[config.mk]
export PLATFORM = asap7
export DESIGN_NAME = uart_tx
export DESIGN_NICKNAME = d
export VERILOG_FILES = /design/src/rtl/uart_pkg.sv /design/src/rtl/uart_tx_fsm.sv /design/src/rtl/uart_tx.sv
export SDC_FILE = /design/constraint.sdc
export NUM_CORES = 1
export LEC_CHECK = 0
export BUFFER_PORTS_ARGS = -buffer_cell BUFx2_ASAP7_75t_R
export CAP_MARGIN = 0
export CORE_MARGIN = 2
export CORE_UTILIZATION = 55
export CORNER = BC
export DETAILED_ROUTE_END_ITERATION = 8
export PLACE_DENSITY = 0.77
export SYNTH_ARGS = -nofsm -noshare
export SYNTH_HDL_FRONTEND = slang
export SYNTH_HIERARCHICAL = 1
export SYNTH_MINIMUM_KEEP_SIZE = 0
export SYNTH_SLANG_ARGS = --single-unit
[constraint.sdc]
# times in ps, capacitances in fF
create_clock -name clk -period 320 [get_ports clk]
set_input_delay 32 -clock clk [delete_from_list [all_inputs] [get_ports clk]]
set_output_delay 32 -clock clk [all_outputs]
set_load 2 [all_outputs]
[src/rtl/uart_pkg.sv]
// Shared definitions for the UART transmitter: FSM state encoding,
// parity-type constants, data width and the parity helper.
package uart_pkg;

    localparam int DATA_WIDTH = 8;

    localparam logic PAR_ODD  = 1'b1;
    localparam logic PAR_EVEN = 1'b0;

    typedef enum logic [2:0] {
        IDLE   = 3'd0,
        START  = 3'd1,
        DATA   = 3'd2,
        PARITY = 3'd3,
        STOP   = 3'd4
    } state_t;

    // Even parity is the XOR of the byte; odd parity is its complement.
    function automatic logic parity_of(input logic [DATA_WIDTH-1:0] data,
                                       input logic typ);
        return (typ == PAR_ODD) ? ~^data : ^data;
    endfunction

endpackage

[src/rtl/uart_tx_fsm.sv]
// Frame sequencer for the UART transmitter. Holds the state register, the
// per-bit cycle counter and the data bit index, and exposes the next-state
// values so the top can register TX_OUT in step with the state.
module uart_tx_fsm
    import uart_pkg::*;
(
    input  logic       clk,
    input  logic       rst_n,
    input  logic       req,
    input  logic [5:0] prescale,
    input  logic [5:0] prescale_cap,
    input  logic       par_en_cap,
    output logic       accept,
    output state_t     state_next,
    output logic [2:0] bit_next,
    output logic       busy
);

    state_t     state;
    logic [5:0] cnt;
    logic [5:0] cnt_next;
    logic [2:0] bit_idx;
    logic       bit_done;

    // A new frame is only taken from IDLE with a non-zero bit period.
    assign accept   = (state == IDLE) && req && (prescale != 6'd0);

    // The last cycle of a bit is reached when the counter hits prescale-1.
    assign bit_done = (cnt == (prescale_cap - 6'd1));

    // State, counters and busy flag; busy follows the upcoming state.
    always_ff @(posedge clk) begin
        if (!rst_n) begin
            state   <= IDLE;
            cnt     <= 6'd0;
            bit_idx <= 3'd0;
            busy    <= 1'b0;
        end else begin
            state   <= state_next;
            cnt     <= cnt_next;
            bit_idx <= bit_next;
            busy    <= (state_next != IDLE);
        end
    end

    // Next-state logic; the cycle counter restarts at every bit boundary.
    always_comb begin
        state_next = state;
        cnt_next   = cnt + 6'd1;
        bit_next   = bit_idx;
        case (state)
            IDLE: begin
                cnt_next = 6'd0;
                if (accept) begin
                    state_next = START;
                end
            end
            START: begin
                if (bit_done) begin
                    cnt_next   = 6'd0;
                    state_next = DATA;
                end
            end
            DATA: begin
                if (bit_done) begin
                    cnt_next = 6'd0;
                    bit_next = bit_idx + 3'd1;
                    if (bit_idx == 3'd7) begin
                        state_next = par_en_cap ? PARITY : STOP;
                    end
                end
            end
            PARITY: begin
                if (bit_done) begin
                    cnt_next   = 6'd0;
                    state_next = STOP;
                end
            end
            STOP: begin
                if (bit_done) begin
                    cnt_next   = 6'd0;
                    state_next = IDLE;
                end
            end
            default: begin
                cnt_next   = 6'd0;
                bit_next   = 3'd0;
                state_next = IDLE;
            end
        endcase
    end

endmodule

[src/rtl/uart_tx.sv]
// UART transmitter top: captures the frame parameters on acceptance,
// generates parity from the captured byte and drives the registered line.
module uart_tx
    import uart_pkg::*;
(
    input  logic                  clk,
    input  logic                  rst_n,
    input  logic [DATA_WIDTH-1:0] P_DATA,
    input  logic                  DATA_VALID,
    input  logic                  PAR_EN,
    input  logic                  PAR_TYP,
    input  logic [5:0]            prescale,
    output logic                  TX_OUT,
    output logic                  busy
);

    logic [DATA_WIDTH-1:0] data_cap;
    logic                  par_en_cap;
    logic                  par_typ_cap;
    logic [5:0]            prescale_cap;
    logic                  accept;
    state_t                state_next;
    logic [2:0]            bit_next;
    logic                  parity_bit;
    logic                  tx_next;

    uart_tx_fsm u_fsm (
        .clk          (clk),
        .rst_n        (rst_n),
        .req          (DATA_VALID),
        .prescale     (prescale),
        .prescale_cap (prescale_cap),
        .par_en_cap   (par_en_cap),
        .accept       (accept),
        .state_next   (state_next),
        .bit_next     (bit_next),
        .busy         (busy)
    );

    assign parity_bit = parity_of(data_cap, par_typ_cap);

    // Frame parameters are frozen at acceptance so input changes cannot disturb a frame.
    always_ff @(posedge clk) begin
        if (!rst_n) begin
            data_cap     <= '0;
            par_en_cap   <= 1'b0;
            par_typ_cap  <= PAR_EVEN;
            prescale_cap <= 6'd0;
        end else if (accept) begin
            data_cap     <= P_DATA;
            par_en_cap   <= PAR_EN;
            par_typ_cap  <= PAR_TYP;
            prescale_cap <= prescale;
        end
    end

    // Line value for the upcoming state, so the register shows it right after the edge.
    always_comb begin
        tx_next = 1'b1;
        case (state_next)
            IDLE:    tx_next = 1'b1;
            START:   tx_next = 1'b0;
            DATA:    tx_next = data_cap[bit_next];
            PARITY:  tx_next = parity_bit;
            STOP:    tx_next = 1'b1;
            default: tx_next = 1'b1;
        endcase
    end

    // Registered serial output, idle high.
    always_ff @(posedge clk) begin
        if (!rst_n) begin
            TX_OUT <= 1'b1;
        end else begin
            TX_OUT <= tx_next;
        end
    end

endmodule

==> results by group, run 1 <==
Timing
  – Max Freq: around 3.3 GHz
  – Setup Skew: 3.30 ps
  – Setup TNS Final: 0 ps
  – Period minus WS final: a little over 300 ps
  – Slew @ Worst Pin: between 70 and 80 ps
  – Min setup slack post-route: around 14 ps
  – Final worst-path cycle share: 0.955
  – RSZ-0062 raised after global routing: no
  – Endpoints failing setup: 0
  – Fin. Hold Viols: 0
  – Max Slew Vio Count: 0
  – Slew margin rel.: 0.773

Critical path
  – Number of buffers and inverters on the critical path: 2
  – Required time worst endpoint: between 300 and 400 ps
  – Critical path class: reg2reg
  – Slowest-stage cell, CP: DFFHQNx1
  – Crit Path Max Fanout: 5
  – WP data arrival: 336 ps
  – Slowest cell delay on critical path: 42 ps
  – CP Launch Type: register
  – Crit end category: register
  – Delay-heaviest family, CP: compound AO/OA/AOI/OAI gates
  – Cell Chain, Critical Path: INVx1 -> XOR2x2 -> OR3x1 -> AO32x1 -> AO21x1 -> OA211x2 -> OR3x1 -> INVx1 -> OA211x2 -> OAI21x1 -> AO32x1 -> NOR2x1

Clocking
  – CTS max path bufs: 2
  – Number of H-tree levels: 2
  – CTS Root Cell: BUFx2
  – Clk Latency, worst-skew pair: about 37 ps
  – Postcts setup bufs: 0
  – Clk pin slew, worst setup/hold paths: around 22 ps
  – # resized after CTS: 0
  – Clock Sinks: 30
  – CTS tree: built
  – Post-CTS Hold Fix Bufs: 0
  – CTS Buf Count: 5

Routing
  – DRC viols: 0
  – DRT iter0 DRCs: 43
  – Vias: between 1,500 and 2,000
  – Vias per cell: 6.40
  – Drt pass-1 iters: 4
  – WL M3: 192 microns
  – DRT antenna net count: 0
  – Final wirelength: 424 microns
  – Routed len/inst: around 1.6 microns
  – DRT M2 WL: 172 microns
  – M4 Routed Length: between 50 and 60 microns

Die
  – Overall die height: around 11 microns
  – Num rows: 24
  – Die ar.: approximately 120 sq um
  – Chip Width: around 11 microns
  – Core footprint: ~44 sq um
  – Initial Util: 0.595
  – IO Pins: 21

Min path
  – Tightest Hold Check Type: in2reg

Synth
  – Post-synthesis adder-cell area fraction: 0
  – Synth unique cells: 30
  – Compound-gate portion of the synthesized area: 0.222
  – Post-synth ARST share: 0
  – Most used DFF post-synth: DFFHQNx1
  – Syn_nets: around 220
  – Share of the synthesized area in the top cell type: 0.333
  – Count leader, synth: DFFHQNx1
  – Synth warnings: 33
  – Seq/Total Area, Yosys: 0.333
  – Post-synthesis register bit count: 30
  – Main combinational cell family by area after synthesis: simple AND/OR/NAND/NOR gates
  – Synth area leaders: DFFHQNx1 33%, OA211x2 11%, NAND2x1 8.3%
  – Avg Inst Size Synth: between 0.1 and 0.15 sq um
  – Post-synthesis simple-gate area fraction: 0.277
  – Top cells by count, synth: 30 x DFFHQNx1, 27 x INVx1, 25 x NAND2x1
  – Yosys top cell by area: DFFHQNx1
  – XOR/XNOR Fraction of Synth Area: 0.0828
  – Mapped cell area: between 20 and 30 sq um
  – Mapped Cells: around 200

Final layout
  – FILL cells: 244
  – Area grow syn2layout: 10.9%
  – N_diodes: 0
  – Ratio of cells with drive above 1 in the final layout: 0.375
  – Final nets: approximately 240

Place
  – Setup WS pre-CTS: roughly 12 ps
  – Post-DP HPWL: between 300 and 400 microns
  – Placer Congestion: around 0.54
  – Port buffer count: 20

Global routing
  – First-pass GRT wire length: 714 microns
  – Largest net degree at the start of global routing: 33
  – Gr ovfl total: 0
  – Vias in the first global route: 1,630
  – Tot GR Track Use: 0.0442

Run status
  – Status: completed

Power and ir drop
  – P per Cell Area: approximately 13,000 nW/um^2
  – Design Power: approximately 0.37 mW
  – P_leak: 18.3 nW
  – Peak supply drop: around 3000 uV

Flow run
  – Max cap viols: 0
sequential cells by signal, indices dropped and copies added, names as in the netlist:
signal and flops:
par_typ_cap 1, data_cap 8, u_fsm/cnt 6, u_fsm/state 3
TX_OUT 1, prescale_cap 6, u_fsm/busy 1, par_en_cap 1
u_fsm/bit_idx 3
layer usage:
layer / vias to the layer above / GRT usage / part of all wire
M1: 729 / - / -
M2: 919 / 0.0971 / 0.41
M3: 83 / 0.0796 / 0.45
M4: 10 / 0.0292 / 0.13
M5: 0 / 0.00989 / 0.012
M6: 0 / 0 / 0
M7: - / 0 / 0
cells by family after synthesis:
logic type | after synthesis
AOI/OAI and AO/OA | 49
DFF | 30
buffers and inverters | 39
xor gates and xnor gates | 13
and+or+nand+nor | 74
through the flow:
stage          utilization  cells  hold WS (ps)  instance area (sq um)
3_5_place_dp         0.643    264          52.0                   28.3
4_1_cts              0.660    272          11.9                   29.1
5_1_grt              0.660    272          10.3                   29.1
6_report             0.660    272          12.6                   29.1
2_1_floorplan            -    205          32.0                   26.2
3_3_place_gp         0.643    264          51.7                   28.3
cell type report:
class	instances	area, sq um	share of cell area
Multi-Input combinational cell	136	15.3	0.525
Sequential cell	30	8.75	0.300
Timing Repair Buffer	23	1.72	0.0591
Tap cell	48	1.40	0.0481
Inverter	27	1.18	0.0406
Clock buffer	8	0.787	0.0270
worst paths after layout:
check | from | endpoint | slack, ps | cells past startpoint
max reg2reg | prescale_cap[1] | TX_OUT | 14 | 12
min reg2reg | u_fsm/cnt[2] | u_fsm/cnt[2] | 52 | 2
max | prescale_cap[1] | TX_OUT | 14 | 12
min | P_DATA[7] | data_cap[7] | 13 | 2
placed cells by master, fill, tap and decap left out, drive strengths merged:
| master | n |
|---|---|
| BUF | 31 |
| DFFHQN | 30 |
| INV | 27 |
| NAND2 | 25 |
| OA211 | 24 |
| OR3 | 9 |
| XNOR2 | 8 |
| NOR2 | 7 |
| AND3 | 7 |
| AND2 | 7 |
| OR4 | 6 |
| OA21 | 6 |
| OAI21 | 5 |
| AO21 | 5 |
| XOR2 | 5 |
| OR2 | 4 |
| AO32 | 3 |
| NOR3 | 3 |
| NAND3 | 3 |
| AND4 | 2 |
| AOI211 | 2 |
| OA31 | 2 |
| AOI21 | 1 |
| AND5 | 1 |
| OAI22 | 1 |
power breakdown:
| group | leakage [nW] | internal [mW] | switching, mW |
|---|---|---|---|
| Combinational | 12.9 | 0.0528 | 0.0470 |
| Sequential | 4.85 | 0.157 | 0.0116 |
| Clock | 0.576 | 0.0534 | 0.0499 |
| Total | 18.3 | 0.263 | 0.108 |
No activity file was read; power rests on OpenSTA's default activity.
==> inputs of run 2 (changes only) <==
BUFFER_PORTS_ARGS = default   (was -buffer_cell BUFx2_ASAP7_75t_R)
DONT_BUFFER_PORTS = 1   (was default)
PLACE_DENSITY = 0.72   (was 0.77)
==> results by group, run 2 (synthesis results as in run 1) <==
Final layout
  – Final nets: 239
  – Multi-input logic area: between 15 and 20 sq um
  – N_diodes: 0
  – Largest regs: data_cap x8, prescale_cap x6, u_fsm/cnt x6
  – Most frequent cells in the layout: 30 x DFFHQNx1, 27 x INVx1, 25 x NAND2x1
  – Largest reg by FF count: data_cap
  – Register area: 8.75 sq um
  – Area grow syn2layout: 10.7%
  – Most common cell after layout, fill and taps aside: DFFHQNx1
  – FILL cells: 228
  – Ratio of cells with drive above 1 in the final layout: 0.367
  – Largest register FFs: 8

Clocking
  – CTS Buf Count: 5
  – # resized after CTS: 0
  – CTS tree: built
  – CTS Root Cell: BUFx2
  – Number of H-tree levels: 2
  – Clk Latency, worst-skew pair: around 37 ps
  – Clk pin slew, worst setup/hold paths: around 23 ps
  – Clock Sinks: 30
  – Postcts setup bufs: 0
  – CTS max path bufs: 2

Timing
  – Max Slew Vio Count: 0
  – RSZ-0062 raised after global routing: no
  – Final worst-path cycle share: 0.959
  – Endpoints failing setup: 0
  – Min setup slack post-route: approximately 13 ps
  – Setup TNS Final: 0 ps
  – Slew margin rel.: 0.732
  – Fin. Hold Viols: 0
  – Max Freq: 3.26 GHz
  – Period minus WS final: 307 ps
  – Setup Skew: ~2.8 ps
  – Slew @ Worst Pin: roughly 86 ps

Place
  – Placer Congestion: approximately 0.54
  – Post-DP HPWL: between 300 and 400 microns
  – Port buffer count: 0
  – Setup WS pre-CTS: 13.3 ps

Routing
  – Final wirelength: 434 microns
  – Routed len/inst: roughly 1.6 microns
  – Vias per cell: ~6.5
  – DRC viols: 0
  – Drt pass-1 iters: 4
  – Vias: roughly 1,800
  – DRT iter0 DRCs: 32
  – DRT antenna net count: 0

Critical path
  – WP data arrival: approximately 340 ps
  – Cell Chain, Critical Path: INVx1 -> XOR2x2 -> OR3x1 -> AO32x1 -> AO21x1 -> OA211x2 -> OR3x1 -> INVx1 -> OA211x2 -> OAI21x1 -> AO32x1 -> NOR2x1
  – Crit path depth: 12
  – R2R depth: 12
  – Crit end category: register
  – Number of buffers and inverters on the critical path: 2
  – Crit Path Max Fanout: 5
  – Required time worst endpoint: 350 ps
  – Delay-heaviest family, CP: compound AO/OA/AOI/OAI gates
  – Slowest cell delay on critical path: approximately 42 ps
  – Critical path class: reg2reg
  – CP Launch Type: register
  – Slowest-stage cell, CP: DFFHQNx1

Power and ir drop
  – P per Cell Area: 13,300 nW/um^2
  – Peak supply drop: around 2700 uV
  – P_leak: 18.4 nW

Global routing
  – Tot GR Track Use: 0.0445
  – First-pass GRT wire length: about 700 microns
  – Vias in the first global route: between 1,500 and 2,000
  – Largest net degree at the start of global routing: 33
  – Gr ovfl total: 0

Run status
  – Status: completed

Die
  – Die ar.: 119 sq um
  – Chip Width: approximately 11 microns
  – Core footprint: around 44 sq um
  – Initial Util: 0.595
  – Overall die height: approximately 11 microns
  – Num rows: 24
  – IO Pins: 21

Flow run
  – Max cap viols: 0

Min path
  – Hold path depth: 1
  – Tightest Hold Check Type: in2reg
==> run 2: changes by cell type in the layout (fill, tap and decap cells not counted) <==
cell and delta:
BUFx2 -3, BUFx12 -1, BUFx24 +1, BUFx4f -1, INVx3 +1
==> run 2: final timing paths <==
kind                                      start            to  slack [ps]
worst max-delay path            prescale_cap[1]        TX_OUT          13
worst min-delay path                      rst_n   data_cap[1]           5
worst max register to register  prescale_cap[1]        TX_OUT          13
worst min register to register     u_fsm/cnt[2]  u_fsm/cnt[2]          53
==> run 2: power breakdown <==
| group | internal [mW] | total (mW) | switching (mW) |
|---|---|---|---|
| Clock | 0.0680 | 0.121 | 0.0534 |
| Sequential | 0.157 | 0.168 | 0.0117 |
| Combinational | 0.0510 | 0.0958 | 0.0448 |
| Total | 0.276 | 0.385 | 0.110 |
==> run 2: layout make-up <==
class,instances,area share
Clock buffer,7,0.0301
Clock inverter,1,0.00251
Inverter,27,0.0406
Multi-Input combinational cell,136,0.526
Sequential cell,30,0.301
Tap cell,48,0.0482
Timing Repair Buffer,20,0.0517
==> run 2: per-stage QoR <==
step                total power [mW]  cell area [sq um]   util  cells  hold slack [ps]
detailed placement             0.265               26.9  0.609    244             35.6
global route                   0.396               29.1  0.659    269             2.24
global placement               0.263               26.9  0.609    244             35.0
floorplan                      0.261               26.2      -    205             32.0
finish                         0.385               29.1  0.659    269             4.76
CTS                            0.386               28.6  0.649    263           0.0613
==> run 2: worst register-to-register path: cells and delay by family (launching register included) <==
kind	cells	stage delay [ps]
AO/OA/AOI/OAI	6	138
XOR/XNOR	1	28
buffers and inverters	2	35
flip-flops	1	42
AND/OR/NAND/NOR	3	56
==> run 2: metal layers <==
layer,part of all wire,GRT usage,wire (microns),vias to the layer above
M7,0,0,0,-
M6,0,0,0,0
M5,0.051,0.0184,22,0
M4,0.092,0.0249,40,19
M3,0.49,0.0892,214,87
M2,0.36,0.0840,156,923
M1,-,-,-,721
==> run 2: timing repair <==
action | CTS | global route
hold buffers | 11 | 6
endpoints found under the setup margin | 0 | 0
endpoints found under the hold margin | 15 | 6
==> inputs of run 3 (changes only) <==
CAP_MARGIN = default   (was 0)
PLACE_DENSITY = 0.71   (was 0.72)
==> results by group, run 3 (synthesis results as in run 1) <==
Run status
  – Status: completed

Place
  – Placed cell area: about 27 sq um
  – Placer Congestion: 0.542
  – Post-DP HPWL: about 330 microns
  – Port buffer count: 0

Timing
  – Setup TNS Final: 0 ps
  – Max Freq: approximately 3.3 GHz
  – Max Slew Vio Count: 0
  – Final worst-path cycle share: 0.951
  – Fin. Hold Viols: 0
  – Period minus WS final: between 300 and 400 ps
  – Slew margin rel.: 0.762
  – RSZ-0062 raised after global routing: no
  – Slew @ Worst Pin: between 70 and 80 ps
  – Setup Skew: 3.05 ps
  – Endpoints failing setup: 0

Final layout
  – Final nets: roughly 240
  – Largest regs: data_cap x8, prescale_cap x6, u_fsm/cnt x6
  – Largest register FFs: 8
  – Most common cell after layout, fill and taps aside: DFFHQNx1
  – Largest reg by FF count: data_cap
  – Post-route cell area: approximately 30 sq um
  – Area grow syn2layout: 12.1%
  – Ratio of cells with drive above 1 in the final layout: 0.367
  – FILL cells: around 210
  – N_diodes: 0
  – Most frequent cells in the layout: 30 x DFFHQNx1, 27 x INVx1, 25 x NAND2x1

Routing
  – WL M3: between 150 and 200 microns
  – M4 Routed Length: about 45 microns
  – DRT antenna net count: 0
  – Routed len/inst: between 1.5 and 2 microns
  – Vias: between 1,500 and 2,000
  – Vias per cell: between 6 and 7
  – Final wirelength: between 400 and 500 microns
  – DRT iter0 DRCs: 49
  – Drt pass-1 iters: 2
  – DR top layer: M5
  – DRC viols: 0
  – DRT M2 WL: 173 microns

Die
  – Initial Util: 0.595
  – Die ar.: about 120 sq um
  – Overall die height: about 11 microns
  – Chip Width: approximately 11 microns
  – IO Pins: 21
  – Core footprint: between 40 and 50 sq um
  – Num rows: 24

Critical path
  – WP data arrival: around 340 ps
  – Critical path class: reg2reg
  – CP Launch Type: register
  – Slowest-stage cell, CP: DFFHQNx1
  – Delay-heaviest family, CP: compound AO/OA/AOI/OAI gates
  – Crit end category: register
  – Number of buffers and inverters on the critical path: 2
  – Slowest cell delay on critical path: roughly 44 ps
  – Crit Path Max Fanout: 5
  – Required time worst endpoint: roughly 350 ps
  – Cell Chain, Critical Path: INVx1 -> OR4x1 -> OR4x1 -> OA21x2 -> AO21x1 -> OA211x2 -> OR3x1 -> INVx1 -> OA211x2 -> OAI21x1 -> AO32x1 -> NOR2x1

Power and ir drop
  – P_leak: approximately 19 nW
  – Peak supply drop: between 3000 and 4000 uV
  – P per Cell Area: between 10,000 and 15,000 nW/um^2

Global routing
  – Vias in the first global route: between 1,500 and 2,000
  – First-pass GRT wire length: approximately 710 microns
  – Gr ovfl total: 0
  – Largest net degree at the start of global routing: 33
  – Tot GR Track Use: 0.0448

Clocking
  – CTS Buf Count: 5
  – Number of H-tree levels: 2
  – Clk Latency, worst-skew pair: 39 ps
  – # resized after CTS: 0
  – Postcts setup bufs: 0
  – Clock Sinks: 30
  – Clk pin slew, worst setup/hold paths: between 20 and 30 ps
  – CTS tree: built
  – CTS max path bufs: 2
  – CTS Root Cell: BUFx2
  – Post-CTS Hold Fix Bufs: 17

Flow run
  – Max cap viols: 0

Min path
  – Tightest Hold Check Type: in2reg
==> run 3: cell types whose count changed in the layout (fill, tap and decap cells not counted) <==
cell / previous run / this run
BUFx2: 23 / 22
BUFx24: 1 / 2
==> run 3: worst paths after layout <==
check,cells after the start,slack (ps),from,to
max,12,16,prescale_cap[1],TX_OUT
min,1,5,rst_n,data_cap[0]
max reg2reg,12,16,prescale_cap[1],TX_OUT
min reg2reg,2,53,u_fsm/cnt[2],u_fsm/cnt[2]
==> run 3: where the power goes <==
| group | switching (mW) | leakage, nW | internal (mW) |
|---|---|---|---|
| sequential | 0.0117 | 4.85 | 0.157 |
| clock | 0.0580 | 1.18 | 0.106 |
| combinational | 0.0447 | 12.7 | 0.0509 |
| total | 0.114 | 18.8 | 0.313 |
==> run 3: area by class of cell <==
| class | count | area [sq um] | share of cell area |
|---|---|---|---|
| clock buffers | 7 | 1.24 | 0.0421 |
| clock inverters | 1 | 0.0729 | 0.00248 |
| flip-flops and latches | 30 | 8.75 | 0.297 |
| inverters | 27 | 1.18 | 0.0401 |
| multi-input cells | 136 | 15.3 | 0.519 |
| repair buffers | 20 | 1.50 | 0.0510 |
| well taps | 48 | 1.40 | 0.0476 |
==> run 3: per-stage QoR <==
stage	power, mW	utilization	instances	setup WS, ps	hold slack (ps)
after floorplan	0.261	-	205	16.1	32.0
after global placement	0.263	0.609	244	18.7	34.9
after detailed placement	0.265	0.609	244	13.3	34.6
after CTS	0.428	0.667	269	15.5	3.10
after global routing	0.438	0.667	269	3.69	1.72
final	0.427	0.667	269	15.6	4.54
==> run 3: metal layers <==
metal | vias to the layer above | global-route usage
M1 | 722 | -
M2 | 940 | 0.0986
M3 | 73 | 0.0796
M4 | 15 | 0.0269
M5 | 0 | 0.0143
M6 | 0 | 0
M7 | - | 0
